$ cat src/rtl/keypad_scan_pkg.sv
// Shared types for the keypad scanner: debounce states, matrix width and
// the frame decoder that turns 16 row samples into a single-key verdict.
package keypad_scan_pkg;

  localparam int KP_W    = 4;
  localparam int FRAME_W = KP_W * KP_W;

  typedef enum logic [1:0] {
    IDLE     = 2'd0,
    PRESS_DB = 2'd1,
    PRESSED  = 2'd2,
    REL_DB   = 2'd3
  } kstate_t;

  typedef struct packed {
    logic       hit;
    logic [3:0] code;
  } frame_res_t;

  // Bit index c*4+r of the frame is the key code {col, row}; a hit needs
  // exactly one low bit so ghosting and multi-press are rejected.
  function automatic frame_res_t frame_decode(input logic [FRAME_W-1:0] frame);
    frame_res_t r;
    logic [4:0] n;
    r = '0;
    n = '0;
    for (int i = 0; i < FRAME_W; i++) begin
      if (!frame[i]) begin
        n      = n + 5'd1;
        r.code = 4'(i);
      end
    end
    r.hit = (n == 5'd1);
    return r;
  endfunction

endpackage

$ cat src/rtl/keypad_scan_if.sv
// Keypad pin and key-event bundle; master is the scanner, slave the board/consumer side.
interface keypad_scan_if;
  import keypad_scan_pkg::*;

  logic [KP_W-1:0] row_in;
  logic [KP_W-1:0] col_out;
  logic [3:0]      key_code;
  logic            key_valid;
  logic            key_held;

  modport master (input row_in, output col_out, output key_code,
                  output key_valid, output key_held);
  modport slave  (output row_in, input col_out, input key_code,
                  input key_valid, input key_held);
endinterface

$ cat src/rtl/keypad_scan_sync2.sv
// Two-flop synchronizer, parameterized width and reset value.
module sync2 #(
  parameter int           W       = 1,
  parameter logic [W-1:0] RST_VAL = '0
) (
  input  logic         clk,
  input  logic         rst,
  input  logic [W-1:0] d,
  output logic [W-1:0] q
);
  logic [W-1:0] s1_q, s2_q;

  always_ff @(posedge clk or posedge rst) begin
    if (rst) begin
      s1_q <= RST_VAL;
      s2_q <= RST_VAL;
    end else begin
      s1_q <= d;
      s2_q <= s1_q;
    end
  end

  assign q = s2_q;
endmodule

$ cat src/rtl/keypad_scan.sv
// 4x4 keypad scanner: column walk with prescaler, per-frame single-key
// detection and a press/release debounce FSM.
module keypad_scan
  import keypad_scan_pkg::*;
#(
  parameter int SCAN_DIV = 1000,
  parameter int DEBOUNCE = 4
) (
  input  logic          clk,
  input  logic          reset,
  keypad_scan_if.master kp
);
  localparam int DW = $clog2(SCAN_DIV);
  localparam int SW = $clog2(DEBOUNCE + 1);
  localparam logic [SW-1:0] DB_L = SW'(DEBOUNCE);

  logic [KP_W-1:0] row_s;

  sync2 #(.W(KP_W), .RST_VAL({KP_W{1'b1}})) u_sync (
    .clk (clk),
    .rst (reset),
    .d   (kp.row_in),
    .q   (row_s)
  );

  logic [DW-1:0]   div_cnt_q, div_cnt_d;
  logic [1:0]      col_q, col_d;
  logic [KP_W-1:0] col_out_q, col_out_d;
  logic [11:0]     frame_q, frame_d;
  kstate_t         state_q, state_d;
  logic [SW-1:0]   stab_q, stab_d;
  logic [3:0]      cand_q, cand_d;
  logic [3:0]      code_q, code_d;
  logic            valid_q, valid_d;

  logic          tc, frame_end, match_cand, match_held;
  logic [SW-1:0] stab_inc, stab_nx;
  frame_res_t    fd;

  always_comb begin
    tc        = (div_cnt_q == DW'(SCAN_DIV - 1));
    frame_end = tc && (col_q == 2'd3);
    div_cnt_d = tc ? '0 : div_cnt_q + 1'b1;
    col_d     = tc ? col_q + 2'd1 : col_q;
    col_out_d = tc ? ~(4'b0001 << col_d) : col_out_q;

    frame_d = frame_q;
    if (tc && col_q != 2'd3) frame_d[{col_q, 2'b00} +: 4] = row_s;
    // Column 3 is folded in straight from row_s on the evaluating edge.
    fd = frame_decode({row_s, frame_q});

    match_cand = fd.hit && (fd.code == cand_q);
    match_held = fd.hit && (fd.code == code_q);
    stab_inc   = stab_q + 1'b1;
    stab_nx    = '0;

    state_d = state_q;
    stab_d  = stab_q;
    cand_d  = cand_q;
    code_d  = code_q;
    valid_d = 1'b0;

    if (frame_end) begin
      unique case (state_q)
        IDLE, PRESS_DB: begin
          if (state_q == PRESS_DB && match_cand) stab_nx = stab_inc;
          else if (fd.hit)                       stab_nx = SW'(1);
          if (fd.hit) cand_d = fd.code;
          if (stab_nx == DB_L) begin
            state_d = PRESSED;
            stab_d  = '0;
            code_d  = fd.code;
            valid_d = 1'b1;
          end else if (stab_nx != '0) begin
            state_d = PRESS_DB;
            stab_d  = stab_nx;
          end else begin
            state_d = IDLE;
            stab_d  = '0;
          end
        end
        PRESSED, REL_DB: begin
          if (!match_held) stab_nx = (state_q == REL_DB) ? stab_inc : SW'(1);
          if (stab_nx == DB_L) begin
            state_d = IDLE;
            stab_d  = '0;
          end else if (stab_nx != '0) begin
            state_d = REL_DB;
            stab_d  = stab_nx;
          end else begin
            state_d = PRESSED;
            stab_d  = '0;
          end
        end
        default: state_d = IDLE;
      endcase
    end
  end

  always_ff @(posedge clk or posedge reset) begin
    if (reset) begin
      div_cnt_q <= '0;
      col_q     <= '0;
      col_out_q <= 4'b1110;
      frame_q   <= '0;
      state_q   <= IDLE;
      stab_q    <= '0;
      cand_q    <= '0;
      code_q    <= '0;
      valid_q   <= 1'b0;
    end else begin
      div_cnt_q <= div_cnt_d;
      col_q     <= col_d;
      col_out_q <= col_out_d;
      frame_q   <= frame_d;
      state_q   <= state_d;
      stab_q    <= stab_d;
      cand_q    <= cand_d;
      code_q    <= code_d;
      valid_q   <= valid_d;
    end
  end

  assign kp.col_out   = col_out_q;
  assign kp.key_code  = code_q;
  assign kp.key_valid = valid_q;
  assign kp.key_held  = (state_q == PRESSED) || (state_q == REL_DB);
endmodule
$ cat src/flat_wrapper.sv
// flat-port wrapper written by rule: the top's interface ports become plain ports
module keypad_scan_flat import keypad_scan_pkg::*;
#(
  parameter int SCAN_DIV = 1000,
  parameter int DEBOUNCE = 4
)
  (clk, reset, kp_row_in, kp_col_out, kp_key_code, kp_key_valid, kp_key_held);
  keypad_scan_if kp_i ();
  input  logic clk;
  input  logic reset;
  input wire logic [$bits(kp_i.row_in)-1:0] kp_row_in;
  output wire logic [$bits(kp_i.col_out)-1:0] kp_col_out;
  output wire logic [$bits(kp_i.key_code)-1:0] kp_key_code;
  output wire logic [$bits(kp_i.key_valid)-1:0] kp_key_valid;
  output wire logic [$bits(kp_i.key_held)-1:0] kp_key_held;
  assign kp_i.row_in = kp_row_in;
  assign kp_col_out = kp_i.col_out;
  assign kp_key_code = kp_i.key_code;
  assign kp_key_valid = kp_i.key_valid;
  assign kp_key_held = kp_i.key_held;
  keypad_scan #(.SCAN_DIV(SCAN_DIV), .DEBOUNCE(DEBOUNCE)) u_core (.clk(clk), .reset(reset), .kp(kp_i));
endmodule
$ cat config.mk
export PLATFORM = ihp-sg13g2
export DESIGN_NAME = keypad_scan_flat
export DESIGN_NICKNAME = d
export VERILOG_FILES = /design/src/rtl/keypad_scan_pkg.sv /design/src/rtl/keypad_scan_if.sv /design/src/rtl/keypad_scan_sync2.sv /design/src/rtl/keypad_scan.sv /design/src/flat_wrapper.sv
export SDC_FILE = /design/constraint.sdc
export NUM_CORES = 1
export LEC_CHECK = 0
export BUFFER_PORTS_ARGS = -buffer_cell sg13g2_buf_1
export CORE_ASPECT_RATIO = 0.6
export CORE_MARGIN = 25
export CORE_UTILIZATION = 50
export CTS_BUF_LIST = sg13g2_buf_4 sg13g2_buf_8 sg13g2_buf_16
export DETAILED_ROUTE_END_ITERATION = 8
export GPL_TIMING_DRIVEN = 0
export PLACE_DENSITY = 0.79
export SYNTH_ARGS = -nofsm -noshare
export SYNTH_HDL_FRONTEND = slang
export SYNTH_HIERARCHICAL = 1
export SYNTH_SLANG_ARGS = --single-unit
export TNS_END_PERCENT = 50
$ cat constraint.sdc
create_clock -name clk -period 3.1 [get_ports clk]
set_clock_uncertainty 0.2 [all_clocks]
set_input_delay 0.155 -clock clk [delete_from_list [all_inputs] [get_ports clk]]
set_output_delay 0.155 -clock clk [all_outputs]
set_load 0.05 [all_outputs]
---- After elaboration in Yosys (flattened, before gate mapping) ----
Cells that the tools add are included.
cells by class
  $add $sub $neg .......................... 19
  equality and inequality tests ........... 11
  shift-type cells ........................ 3
  multiplexer cells ....................... 55
  bitwise logic cells ..................... 1
  reduce and logical (&&, ||, !) cells .... 13
operators by type and width
  operator                  count
  $mux W5                   15
  $add A5 B1 Y5 const B     14
  $mux W3                   15
  $mux W4                   8
  $bwmux W12                1
  $shift A4 B6 Y12 const A  1
  $shiftx A4 B6 Y12         1
  $add A10 B1 Y10 const B   1
  $eq A10 B10 Y1 const B    1
  $mux W10                  1
  $mux W2                   5
  $eq A4 B4 Y1              2
  $mux W1                   8
  $eq A2 B2 Y1 const B      3
  $eq A3 B3 Y1 const B      2
  $neg A4 Y6                1
  $pmux W3 S2               1
  $reduce_and A3 Y1         2
  $reduce_bool A3 Y1        2
  $eq A5 B1 Y1 const B      1
  $logic_and A1 B1 Y1       5
  $not A4 Y4                1
  $pmux W2 S2               1
  $reduce_or A2 Y1          2
  other kinds (8)           8
word-level totals
  flip-flop bits (word level) ............. 50
  bits of input ports ..................... 6
  output and inout bits ................... 10
  word-level logic and storage cells ...... 113

---- Longest topological paths before layout ----
Gate-level depths: netlist (run 1).
  word-level depth ........................ 41
  mapped depth ............................ 11
  depth with buffers taken out ............ 10

---- By module ----
Netlist (run 1), hierarchy kept.
modules (own cells, without submodules)
  module       instances  cells each  area an instance (um2)  seq. area each (um2)
  keypad_scan  1          245         4214.7                  2057.5
  sync2        1          17          457.2                   391.9

---- Worst setup path before layout (run 1) ----
No wires, ideal clock.
  kind .................................... register to register
  start ................................... reg u_core.frame_q[2]
  end ..................................... reg u_core.code_q[2], in the netlist u_core/kp.key_code[2]
  library setup time ...................... 122 ps
  arrival time ............................ 1530 ps
  required time ........................... 2778 ps
  setup slack ............................. 1249 ps
  stages on the path, launching flop included .. 10
  buffers on the path ..................... 1
  period minus slack after synthesis ...... 1851 ps
  cells stage by stage .................... dfrbpq_1 xor2_1 xnor2_1 mux2_2 nor4_1 a22oi_1 or3_1 or4_1 buf_4 mux2_1
between the ends
  word-level cells in the longest chain between the ends .. 35
  elaborated cells on any way between the ends .. 51
  those cells by class .................... add/sub: 13; eq/ne: 3; mux: 32; reduce/logical: 3
RTL lines
  element                                 line                   text
  start, declared                         keypad_scan.sv:29      logic [11:0] frame_q, frame_d;
  start signal, assigned                  keypad_scan.sv:115     frame_q <= frame_d;
  $mux W5                                 keypad_scan_pkg.sv:28  if (!frame[i]) begin
  $add A5 B1 Y5                           keypad_scan_pkg.sv:29  n = n + 5'd1;
  $mux W5                                 keypad_scan_pkg.sv:28
  $add A5 B1 Y5                           keypad_scan_pkg.sv:29
  $mux W5                                 keypad_scan_pkg.sv:28
  $add A5 B1 Y5                           keypad_scan_pkg.sv:29
  $mux W5                                 keypad_scan_pkg.sv:28
  $add A5 B1 Y5                           keypad_scan_pkg.sv:29
  (+19 left out)                          n/a
  $eq A5 B1 Y1                            keypad_scan_pkg.sv:33  r.hit = (n == 5'd1);
  $logic_and A1 B1 Y1                     keypad_scan.sv:52      match_cand = fd.hit && (fd.code == cand_q);
  $logic_and A1 B1 Y1                     keypad_scan.sv:66      if (state_q == PRESS_DB && match_cand) stab_nx = stab_inc;
  $mux W3 (*)                             keypad_scan.sv:66
  $mux W3 (*)                             keypad_scan.sv:64      unique case (state_q)
  $mux W3 (*)                             keypad_scan.sv:63      if (frame_end) begin
  $eq A3 B3 Y1 (*)                        keypad_scan.sv:69      if (stab_nx == DB_L) begin
  $reduce_and A3 Y1 (no source line) (*)  n/a
  end signal, assigned                    keypad_scan.sv:119     code_q <= code_d;
  end, declared                           keypad_scan.sv:33      logic [3:0] code_q, code_d;
Every way passes the cells marked *; elsewhere a longest branch is shown, timed or not. The select of a mux whose other input is x is not followed.
A chain may end at the register's enable or synchronous reset.

---- Worst setup path after layout (run 1) ----
  start ................................... reg u_core.frame_q[11]
  end ..................................... reg u_core.stab_q[1]
between the ends
  word-level cells in the longest chain between the ends .. 19
  elaborated cells on any way between the ends .. 36
  those cells by class .................... add/sub: 4; eq/ne: 5; mux: 22; reduce/logical: 5
RTL lines
  element               line                   text
  $mux W5               keypad_scan_pkg.sv:28
  $add A5 B1 Y5         keypad_scan_pkg.sv:29
  $mux W5               keypad_scan_pkg.sv:28
  $add A5 B1 Y5         keypad_scan_pkg.sv:29
  $mux W5               keypad_scan_pkg.sv:28
  $add A5 B1 Y5         keypad_scan_pkg.sv:29
  $mux W5               keypad_scan_pkg.sv:28
  $add A5 B1 Y5         keypad_scan_pkg.sv:29
  (+3 left out)         n/a
  $logic_and A1 B1 Y1   keypad_scan.sv:66
  $mux W3               keypad_scan.sv:66
  $mux W3               keypad_scan.sv:64
  $mux W3               keypad_scan.sv:63
  $reduce_bool A3 Y1    keypad_scan.sv:74      end else if (stab_nx != '0) begin
  $mux W3               keypad_scan.sv:74
  $mux W3               keypad_scan.sv:69
  $pmux W3 S2 (*)       keypad_scan.sv:64
  end signal, assigned  keypad_scan.sv:117     stab_q <= stab_d;
  end, declared         keypad_scan.sv:31      logic [SW-1:0] stab_q, stab_d;
Marks and branches as above.

==> qor.yml, run 1 <==
timing:
  post-route-period-util_pct: 74.58
  max-slew-margin-rel_pct: 84.02
  hold_viol: 0
  period_minus_slack_ns: 2.312
  final_max_slew_viol_count: 0
  fmax_mhz: 432.5
  fanout_violations: 0
  rsz0062_at_grt: "no"
  setup_viol_count_final: 0
  worst_pin_slew_ns: 0.4007
  setup_tns_ns: 0
power_and_ir_drop:
  power.share.clock_pct: 22.4
  power_frac_comb_pct: 2.7
  p_leak_nw: 256.9
  p_sw_uw: 165.7
  seqPwrFrac_pct: 74.9
  vdd_drop_max_mv: 2.157
  p_per_area_nw_per_um2: 223.4
  swShare_pct: 14.34
  p_int_uw: 989.5
route:
  avgRoutedWirePerCell_um: 25.66
  highest_layer: "Metal4"
  postRouteWirelength_um: 8007
  drtIter0Drc: 123
  vias: 1961
  route.detailed.drc: 0
  via_per_inst: 6.285
  routed-wl-metal4_um: 96
  wl_metal2_um: 4062
  ant_nets: 0
  drtPass1Iterations: 4
  dr_wl_metal3_um: 3848
yosys:
  ys.flop_type: "dfrbpq_1"
  synth-xor-area-share_pct: 7.146
  netlist_instances: 262
  synth_comb_area_leader: "simple AND/OR/NAND/NOR gates"
  synthSimpleGateAreaFrac_pct: 19.15
  synthesis.nets: 268
  synth.distinct_cells: 33
  muxShareOfSynthArea_pct: 7.224
  synth.avg_cell_area_um2: 17.83
  syn_area_um2: 4672
  synth_compound_area_share_pct: 8.813
  ys_ff_latch: 50
  ys_seq_area_share_pct: 52.43
  yosys_warnings: 5
critical_path:
  reg2reg_depth: 11
  crit_path_start_kind: "flop"
  cp.arrival_ns: 2.24
  critPathMaxFanout: 8
  endpoint_kind: "flop"
  r2r_slack_ns: 0.79
  worstPathRequired_ns: 3.02
  r2r-start: "u_core/frame_q[11]"
  crit_type: "flop to flop"
  reg2reg_to: "u_core/stab_q[1]"
clocking:
  cts_root_buf: "buf_4"
  cts_tree: "built"
  clock_latency_ns: 0.24
  path_clk_slew_ns: 0.05
  cts-buffers-inserted: 9
  clock_sinks: 50
  cts_buffer_depth: 2
  cts_resized: 0
  ctsHtreeMaxLevel: 3
placement:
  place_hpwl_um: 5809
  gp_congestion: 0.4720
  placed_cells: 288
  portBuffers: 15
grt:
  grt_pass1_vias: 2052
  grt_pass1_wl_um: 12990
  antenna_found_initial: 0
  grt_max_degree: 9
  grt_use_total_pct: 5.195
  overflow: 0
floorplan:
  die_area_um2: 21830
  die_x_um: 174.8
  tap_cells: 0
  initial_core_util_pct: 52.33
  die_h_um: 124.9
  rows: 19
  ios: 16
  fp.coreArea_um2: 8929
layout:
  nets: 314
  antennaDiodeCount: 0
  drive_above_1_share_pct: 9.936
  final_cells: 312
  areaGrowthSynthToFinish_pct: 10.68
min_path:
  hold_class: "flop to flop"
  hp-start: "u_core/div_cnt_q[2]"
  hold_depth: 1
  whs_endpoint: "u_core/div_cnt_q[2]"
status:
  outcome: "complete, no violations"
job:
  maxCapViolations: 0
power groups by stage:
stage          logic, mW  clock network (mW)  registers [mW]
6_report          0.0307               0.259           0.866
4_1_cts           0.0305               0.264           0.865
2_1_floorplan     0.0144                   0           0.878
5_1_grt           0.0345               0.287           0.865
3_5_place_dp      0.0239                   0           0.878
3_3_place_gp      0.0206                   0           0.879
cell usage in the layout, fill, tap and decap left out, drive strengths merged, types with 2 or more instances in the layout:
cell type	n
dlygate4sd3	9
xor2	9
a22oi	4
mux2	18
a21o	5
nor4	6
nand2b	3
and3	4
nand3b	2
o21ai	25
dfrbpq	50
nand2	23
nor2	17
xnor2	14
and2	9
buf	42
nor2b	3
or2	6
a21oi	7
nand3	7
nor3	9
inv	30
nand4	6
critical path, stage by stage, from the launching register on:
cell and delay [ns]:
dfrbpq_1 0.28, nand4_1 0.18, buf_8 0.12, buf_1 0.14, nor2_1 0.09, a221oi_1 0.18
nor4_1 0.20, a22oi_1 0.19, nor4_1 0.28, o21ai_1 0.18, o21ai_1 0.08, nand2_1 0.07
area by class of cell:
type | instances | area (um^2)
clock inverter | 6 | 32.66
clock buffer | 9 | 130.6
sequential | 50 | 2449
fill | 486 | 3758
timing repair buffer | 35 | 335.7
buffer | 7 | 97.98
inverter | 24 | 147.0
multi-input combinational | 181 | 1978
Yosys cell counts (2+ instances only):
master | number | share of area (%)
dfrbpq_1 | 50 | 52
o21ai_1 | 25 | 4.9
nand2_1 | 23 | 3.6
nor2_1 | 17 | 2.6
inv_1 | 15 | 1.7
xnor2_1 | 14 | 4.3
mux2_1 | 12 | 4.7
and2_1 | 9 | 1.7
inv_2 | 9 | 1.4
xor2_1 | 9 | 2.8
nor3_1 | 8 | 1.6
a21oi_1 | 7 | 1.4
nand3_1 | 7 | 1.4
mux2_2 | 6 | 2.6
nand4_1 | 6 | 1.4
a21o_1 | 5 | 1.4
nor4_1 | 5 | 1.2
or2_1 | 5 | 0.97
a22oi_1 | 4 | 0.93
and3_1 | 4 | 1.1
buf_1 | 3 | 0.47
nand2b_1 | 3 | 0.58
nor2b_1 | 3 | 0.58
buf_4 | 2 | 0.62
buf_8 | 2 | 1.0
nand3b_1 | 2 | 0.54
repair_timing:
| item | CTS | global route |
|---|---|---|
| hold buffers | 9 | 0 |
| endpoints found under the hold margin | 16 | 0 |
| setup buffers | 0 | 0 |
state kept, by name, summed over array words and instances (netlist names):
name / cells
u_core/kp.key_code: 4
u_core/state_q: 2
u_core/u_sync/s1_q: 4
u_core/u_sync/q: 4
u_core/stab_q: 3
u_core/col_q: 2
u_core/kp.key_valid: 1
u_core/div_cnt_q: 10
u_core/kp.col_out: 4
u_core/frame_q: 12
u_core/cand_q: 4
kinds of logic (layout without fill, tap and decap cells):
kind of cell / after synthesis / in the layout
DFF: 50 / 50
xor gates and xnor gates: 23 / 23
and+or+nand+nor: 98 / 98
muxes: 18 / 18
AOI/OAI and AO/OA: 42 / 42
buffers and inverters: 31 / 81
metal layers:
| layer | track usage [%] | up-vias |
|---|---|---|
| Metal1 | - | 1023 |
| Metal2 | 11.80 | 912 |
| Metal3 | 9.248 | 26 |
| Metal4 | 0 | 0 |
| Metal5 | 0 | - |
worst max path at each step:
| stage | from | end | slack [ns] | cells past startpoint |
|---|---|---|---|---|
| 6_report | u_core/frame_q[11] | u_core/stab_q[1] | 0.79 | 11 |
| 5_1_grt | u_core/frame_q[11] | u_core/stab_q[1] | 0.57 | 11 |
| 2_1_floorplan | u_core/frame_q[2] | u_core/kp.key_code[2] | 1.25 | 9 |
| 3_5_place_dp | u_core/frame_q[9] | u_core/kp.key_code[2] | 0.85 | 11 |
| 4_1_cts | u_core/frame_q[11] | u_core/stab_q[1] | 0.82 | 11 |
| 3_3_place_gp | u_core/u_sync/q[0] | u_core/stab_q[2] | 1.01 | 10 |
per-stage QoR:
step	total power, mW	util (%)	cell area, um^2	hold slack [ns]	setup WS [ns]
floorplan	0.8923	-	4672	-0.01642	1.249
global placement	0.8992	53.55	4781	-0.01551	1.008
detailed placement	0.9015	54.44	4861	-0.01551	0.8549
CTS	1.160	57.92	5171	0.1036	0.8194
global route	1.186	57.92	5171	0.1158	0.5653
finish	1.155	57.92	5171	0.09961	0.7879
(Power assumes the default switching activity.)
==> inputs of run 2 (changes only) <==
--- a/config.mk
+++ b/config.mk
@@ -5,6 +5,7 @@
 export SDC_FILE = /design/constraint.sdc
 export NUM_CORES = 1
 export LEC_CHECK = 0
+export ABC_AREA = 1
 export BUFFER_PORTS_ARGS = -buffer_cell sg13g2_buf_1
 export CORE_ASPECT_RATIO = 0.6
 export CORE_MARGIN = 25
==> constraint.sdc (replaced) <==
create_clock -name clk -period 2.3 [get_ports clk]
set_clock_uncertainty 0.2 [all_clocks]
set_input_delay 0.115 -clock clk [delete_from_list [all_inputs] [get_ports clk]]
set_output_delay 0.115 -clock clk [all_outputs]
set_load 0.05 [all_outputs]
==> run 2 against run 1 <==
Largest power group unchanged; die area shrank 2.3%; the flow now finishes with violations (negative hold slack); critical path type unchanged; synthesized cell count grew 14%; via count grew 3.0%; fmax grew 14%; global-route usage shrank 0.50 points; highest routed layer is now Metal5; flip-flop and latch count is the same; non-clock buffer count shrank 4; clock-buffer cell count is the same; sequential share of layout area grew 1.5 points.
==> qor.yml, run 2 <==
critical_path:
  r2r-start: "u_core/div_cnt_q[0]"
  reg2reg_depth: 14  # +3
  cp-endpoint: "u_core/stab_q[0]"
  worstPathRequired_ns: 2.22  # -0.80 ns
  reg2reg_to: "u_core/stab_q[0]"
  r2r_slack_ns: 0.27  # -0.52 ns
  endpoint_kind: "flop"
  cp-startpoint: "u_core/div_cnt_q[0]"
  crit_type: "flop to flop"
  cp.arrival_ns: 1.95  # -0.29 ns
  critPathMaxFanout: 8  # unchanged
  crit_path_start_kind: "flop"
placement:
  place_hpwl_um: 5316  # -8.5%
  post_dp_cell_area_um2: 4707  # -3.2%
  gp_congestion: 0.4773  # +1.1%
  portBuffers: 15  # unchanged
floorplan:
  die_h_um: 123.6  # -1.0%
  rows: 19  # unchanged
  die_x_um: 172.6  # -1.2%
  ios: 16  # unchanged
  fp.coreArea_um2: 8756  # -1.9%
  tap_cells: 0  # unchanged
  initial_core_util_pct: 51.51  # -0.81 points
  die_area_um2: 21330  # -2.3%
yosys:
  synthesis.nets: 304  # +13%
  synth.avg_cell_area_um2: 15.14  # -15%
  synth_commonest_cells: "nand2_1 (74), dfrbpq_1 (50), inv_1 (36)"
  synth_area_leader_cell: "dfrbpq_1"
  yosysMostFrequentCell: "nand2_1"
  yosys_warnings: 5  # unchanged
  netlist_instances: 298  # +14%
  synth_top_area_share_pct: 54.31  # +1.9 points
  synthTopCellsByArea: "dfrbpq_1 (54%), nand2_1 (12%), o21ai_1 (5.8%), nand3_1 (4.4%), inv_1 (4.3%)"
  ys_seq_area_share_pct: 54.31  # +1.9 points
  ys.flop_type: "dfrbpq_1"
  synth.distinct_cells: 22  # -33%
  ys_ff_latch: 50  # unchanged
  syn_area_um2: 4511  # -3.5%
status:
  outcome: "complete, but fails checks"
  violations: "negative hold slack"
layout:
  areaGrowthSynthToFinish_pct: 11.06
  fin_util_pct: 57.21  # -0.70 points
  design_area_um2: 5010  # -3.1%
  final_cell_mix: "nand2_1 (74), dfrbpq_1 (50), inv_1 (42)"
  drive_above_1_share_pct: 9.742  # -0.19 points
  nets: 351  # +12%
  final_common_cell: "nand2_1"
  largest_register_ffs: 12  # unchanged
  top_register: "u_core/frame_q"
  top_regs: "u_core/frame_q (12), u_core/div_cnt_q (10)"
  antennaDiodeCount: 0  # unchanged
timing:
  setup_tns_ns: 0  # unchanged
  worst_pin_slew_ns: 0.2239  # -0.1768 ns
  final_max_slew_viol_count: 0  # unchanged
  fmax_mhz: 491.9  # +14%
  period_minus_slack_ns: 2.033  # -0.2792 ns
  max-slew-margin-rel_pct: 91.07  # +7.1 points
  post-route-period-util_pct: 88.39  # +14 points
  rsz0062_at_grt: "no"
  hold_viol: 1  # +1
  whs_ns: -0.00003733  # -0.09964 ns
  fanout_violations: 0  # unchanged
  setup_viol_count_final: 0  # unchanged
route:
  avgRoutedWirePerCell_um: 19.77  # -23%
  drtPass1Iterations: 4  # unchanged
  route.detailed.drc: 0  # unchanged
  postRouteWirelength_um: 6900  # -14%
  ant_nets: 0  # unchanged
  dr_wl_metal3_um: 3262  # -15%
  vias: 2019  # +3.0%
  wl_metal2_um: 3401  # -16%
  routed-wl-metal4_um: 168  # +75%
  via_per_inst: 5.785  # -8.0%
  drtIter0Drc: 114  # -7.3%
clocking:
  ctsHtreeMaxLevel: 3  # unchanged
  clock_sinks: 50  # unchanged
  path_clk_slew_ns: 0.05  # about the same
  cts_buffer_depth: 2  # unchanged
  cts_root_buf: "buf_4"
  cts_tree: "built"
  clock_latency_ns: 0.24  # about the same
  cts-buffers-inserted: 9  # unchanged
grt:
  grt_use_total_pct: 4.695  # -0.50 points
  grt_max_degree: 9  # unchanged
  antenna_found_initial: 0  # unchanged
  overflow: 0  # unchanged
  grt_pass1_wl_um: 11510  # -11%
  grt_pass1_vias: 2022  # -1.5%
power_and_ir_drop:
  p_per_area_nw_per_um2: 308.3  # +38%
  vdd_drop_max_mv: 4.223  # +96%
  p_leak_nw: 255.0  # -0.72%
min_path:
  hold_class: "flop to flop"
job:
  maxCapViolations: 0  # unchanged
[run 2: cell types whose count changed after synthesis, moves of 5 or more]
| cell | change |
|---|---|
| nand3_1 | +15 |
| mux2_2 | -6 |
| xnor2_1 | -6 |
| inv_1 | +21 |
| nand2_2 | +7 |
| nor4_1 | -5 |
| or2_1 | -5 |
| mux2_1 | -12 |
| nand2_1 | +51 |
| and2_1 | -8 |
[run 2: cell type report]
cell class | instances | area, um^2
repair buffers | 36 | 335.7
fillers | 483 | 3747
clock inverters | 6 | 32.66
clock buffers | 9 | 130.6
inverters | 47 | 275.8
flip-flops and latches | 50 | 2449
plain buffers | 2 | 14.52
multi-input cells | 199 | 1771
[run 2: critical path, stage by stage, from the launching register on]
cell and delay [ns]:
dfrbpq_1 0.21, nand2_1 0.09, nor2b_1 0.12, nor2b_1 0.13, nand2_1 0.13, inv_2 0.09, nand2_1 0.10, nor2_2 0.16
inv_1 0.16, nor2_1 0.10, nand2_2 0.07, buf_1 0.15, inv_1 0.09, o21ai_1 0.07, nand2_1 0.04
[run 2: worst min-delay path by stage]
stage	start	end	slack, ns	cells past startpoint
floorplan	kp_row_in[0]	u_core/u_sync/s1_q[0]	-0.04	1
global placement	u_core/u_sync/s1_q[3]	u_core/u_sync/q[3]	-0.01	0
detailed placement	u_core/u_sync/s1_q[1]	u_core/u_sync/q[1]	-0.01	0
CTS	u_core/u_sync/s1_q[2]	u_core/u_sync/q[2]	0.0009	0
global route	u_core/u_sync/s1_q[2]	u_core/u_sync/q[2]	0.007	0
finish	u_core/u_sync/s1_q[2]	u_core/u_sync/q[2]	-0.00004	0
[run 2: through the flow]
step / power [mW] / std cells / worst slack (ns)
after floorplan: 1.203 / 298 / 0.6403
after global placement: 1.212 / 313 / 0.4009
after detailed placement: 1.215 / 325 / 0.2438
after CTS: 1.554 / 348 / 0.2258
after global routing: 1.588 / 349 / 0.02234
final: 1.544 / 349 / 0.2671
[run 2: where the power goes]
| group | internal, mW | switching, mW |
|---|---|---|
| logic | 0.0153 | 0.0247 |
| registers | 1.17 | 0.00124 |
| clock network | 0.152 | 0.185 |
[run 2: cell families (layout without fill, tap and decap cells)]
family                    Yosys count  in the layout  synth area share (%)
and+or+nand+nor                   146            146                 26.63
DFF                                50             50                 54.31
buffers and inverters              49            100                 6.436
AOI/OAI and AO/OA                  38             38                 7.802
xor gates and xnor gates           15             15                 4.827
[run 2: routing by layer]
layer   GRT usage [%]  share of wire (%)
Metal2          10.72                 49
Metal3          8.250                 47
Metal4        0.02066                2.4
Metal5              0               0.99
[run 2: repair_timing]
item | in CTS | in global routing
setup buffers | 0 | 1
hold buffers | 8 | 0
resized for setup | 0 | 1
endpoints found under the setup margin | 0 | 3
hold endpoints to repair | 15 | 0
==> inputs of run 3 (changes only) <==
--- a/config.mk
+++ b/config.mk
@@ -14,6 +14,7 @@
 export DETAILED_ROUTE_END_ITERATION = 8
 export GPL_TIMING_DRIVEN = 0
 export PLACE_DENSITY = 0.79
+export REMOVE_ABC_BUFFERS = 1
 export SYNTH_ARGS = -nofsm -noshare
 export SYNTH_HDL_FRONTEND = slang
 export SYNTH_HIERARCHICAL = 1
==> run 3 against run 2 <==
The flow now finishes without violations; utilization is 0.12 points higher; sequential power hardly changed; non-clock buffer count is 1 higher; first-iteration DRC count is 19% lower; clock power hardly changed; register-to-register slack worse by 0.03 ns; final cell count is 0.29% higher; global-route usage hardly changed; flip-flop and latch count stayed put; via count is 0.20% lower; fmax is 1.6% lower; die area stayed put; critical endpoint is now u_core/kp.key_code[1]; largest cell class unchanged; largest power group unchanged.
==> qor.yml, run 3 (synthesized netlist as in run 2, its figures left out) <==
route:
  ant_nets: 0  # unchanged
  wl_metal2_um: 3527  # +3.7%
  routed-wl-metal4_um: 212  # +26%
  drtPass1Iterations: 4  # unchanged
  postRouteWirelength_um: 7019  # +1.7%
  drtIter0Drc: 92  # -19%
  vias: 2015  # -0.20%
  via_per_inst: 5.757  # -0.48%
  avgRoutedWirePerCell_um: 20.05  # +1.4%
  highest_layer: "Metal4"
  dr_wl_metal3_um: 3279  # +0.52%
  route.detailed.drc: 0  # unchanged
floorplan:
  rows: 19  # unchanged
  ios: 16  # unchanged
  initial_core_util_pct: 51.51  # unchanged
  fp.coreArea_um2: 8756  # unchanged
  die_area_um2: 21330  # unchanged
  die_h_um: 123.6  # unchanged
  die_x_um: 172.6  # unchanged
  tap_cells: 0  # unchanged
placement:
  place_hpwl_um: 5439  # +2.3%
  gp_congestion: 0.4768  # -0.10%
  post_dp_cell_area_um2: 4692  # -0.31%
  portBuffers: 15  # unchanged
critical_path:
  cp.arrival_ns: 1.97  # +0.02 ns
  crit_top_cell: "nand3_1"
  critPathMaxFanout: 8  # unchanged
  worstPathRequired_ns: 2.21  # about the same
  crit_path_start_kind: "flop"
  r2r-start: "u_core/frame_q[1]"
  crit_type: "flop to flop"
  cpLargestDelayFamily: "simple AND/OR/NAND/NOR gates"
  r2r_slack_ns: 0.23  # -0.03 ns
  endpoint_kind: "flop"
  crit_chain: "inv_2 > nand2_2 > nand3_1 > nand3_1 > nand3_1 > buf_1 > nand3_1 > nand3_1 > nand3_1 > nand2_2 > nor2_2 > nor2b_2 > nand2_2 > buf_2 > o21ai_1"
  cpPeakStageDelay_ns: 0.21  # about the same
  critPathBufInv: 3  # -1
  reg2reg_to: "u_core/kp.key_code[1]"
  reg2reg_depth: 15  # +1
  critPathSlowestCell: "dfrbpq_1"
min_path:
  hold_depth: 0  # unchanged
  hold_class: "flop to flop"
  whs_endpoint: "u_core/u_sync/q[2]"
  hp-start: "u_core/u_sync/s1_q[2]"
clocking:
  cts-buffers-inserted: 9  # unchanged
  cts_root_buf: "buf_4"
  path_clk_slew_ns: 0.05  # about the same
  clock_latency_ns: 0.23  # about the same
  cts_buffer_depth: 2  # unchanged
  ctsHtreeMaxLevel: 3  # unchanged
  cts_tree: "built"
  clock_sinks: 50  # unchanged
timing:
  fmax_mhz: 484.0  # -1.6%
  setup_tns_ns: 0  # unchanged
  hold_viol: 0  # -1
  worst_pin_slew_ns: 0.2322  # +0.008377 ns
  period_minus_slack_ns: 2.066  # +0.03318 ns
  final_max_slew_viol_count: 0  # unchanged
  post-route-period-util_pct: 89.83  # +1.4 points
  max-slew-margin-rel_pct: 90.74  # -0.33 points
  setup_viol_count_final: 0  # unchanged
  whs_ns: 0.006664  # +0.006701 ns
  rsz0062_at_grt: "no"
  fanout_violations: 0  # unchanged
power_and_ir_drop:
  p_per_area_nw_per_um2: 307.8  # -0.18%
  power_mw: 1.545  # about the same
  vdd_drop_max_mv: 5.807  # +38%
  p_leak_nw: 252.5  # -0.99%
grt:
  overflow: 0  # unchanged
  grt_use_total_pct: 4.681  # -0.014 points
  grt_pass1_wl_um: 11520  # +0.13%
  antenna_found_initial: 0  # unchanged
  grt_max_degree: 9  # unchanged
  grt_pass1_vias: 1952  # -3.5%
layout:
  design_area_um2: 5020  # +0.22%
  final_cell_mix: "nand2_1 (74), dfrbpq_1 (50), inv_1 (41)"
  largest_register_ffs: 12  # unchanged
  areaGrowthSynthToFinish_pct: 11.30
  drive_above_1_share_pct: 10.29  # +0.54 points
  final_common_cell: "nand2_1"
  fin_util_pct: 57.34  # +0.12 points
  fillers: 491  # +1.7%
  top_regs: "u_core/frame_q (12), u_core/div_cnt_q (10)"
  nets: 352  # +0.28%
  top_register: "u_core/frame_q"
  antennaDiodeCount: 0  # unchanged
job:
  maxCapViolations: 0  # unchanged
status:
  outcome: "complete, no violations"
## run 3: worst max-delay path by stage
stage                                        to  cells after the start           startpoint  slack, ns
after floorplan           u_core/kp.key_code[0]                     11  u_core/div_cnt_q[0]       0.60
after global placement    u_core/kp.key_code[0]                     11  u_core/div_cnt_q[0]       0.33
after detailed placement  u_core/kp.key_code[0]                     14  u_core/div_cnt_q[0]      -0.07
after CTS                 u_core/kp.key_code[1]                     14  u_core/div_cnt_q[0]       0.03
after global routing      u_core/kp.key_code[1]                     15    u_core/frame_q[1]      0.002
final                     u_core/kp.key_code[1]                     15    u_core/frame_q[1]       0.23
## run 3: area by class of cell
class,count,area (um^2),area share (%)
inverters,47,277.6,5.529
multi-input cells,199,1771,35.27
repair buffers,39,359.3,7.156
clock buffers,9,130.6,2.602
flip-flops and latches,50,2449,48.79
clock inverters,6,32.66,0.6505
## run 3: through the flow
step	std cells	setup WS (ns)
CTS	346	0.02697
detailed placement	323	-0.07105
global route	350	0.001607
finish	350	0.2339
global placement	311	0.3317
floorplan	296	0.6048
## run 3: timing repair
item | CTS | global route
setup endpoints to repair | 7 | 11
endpoints found under the hold margin | 15 | 0
hold buffers | 8 | 0
pin swaps | 0 | 2
setup buffers | 0 | 5
gates resized for setup | 2 | 1
## run 3: layer usage
layer | track usage, % | vias to the layer above
Metal5 | 0 | -
Metal4 | 0 | 0
Metal3 | 8.001 | 59
Metal2 | 10.99 | 870
Metal1 | - | 1086
## run 3: power by group
| group | total, mW | internal [mW] | switching [mW] |
|---|---|---|---|
| combinational | 0.0399 | 0.0150 | 0.0248 |
| sequential | 1.17 | 1.17 | 0.00142 |
| clock | 0.338 | 0.152 | 0.185 |
| total | 1.55 | 1.33 | 0.212 |
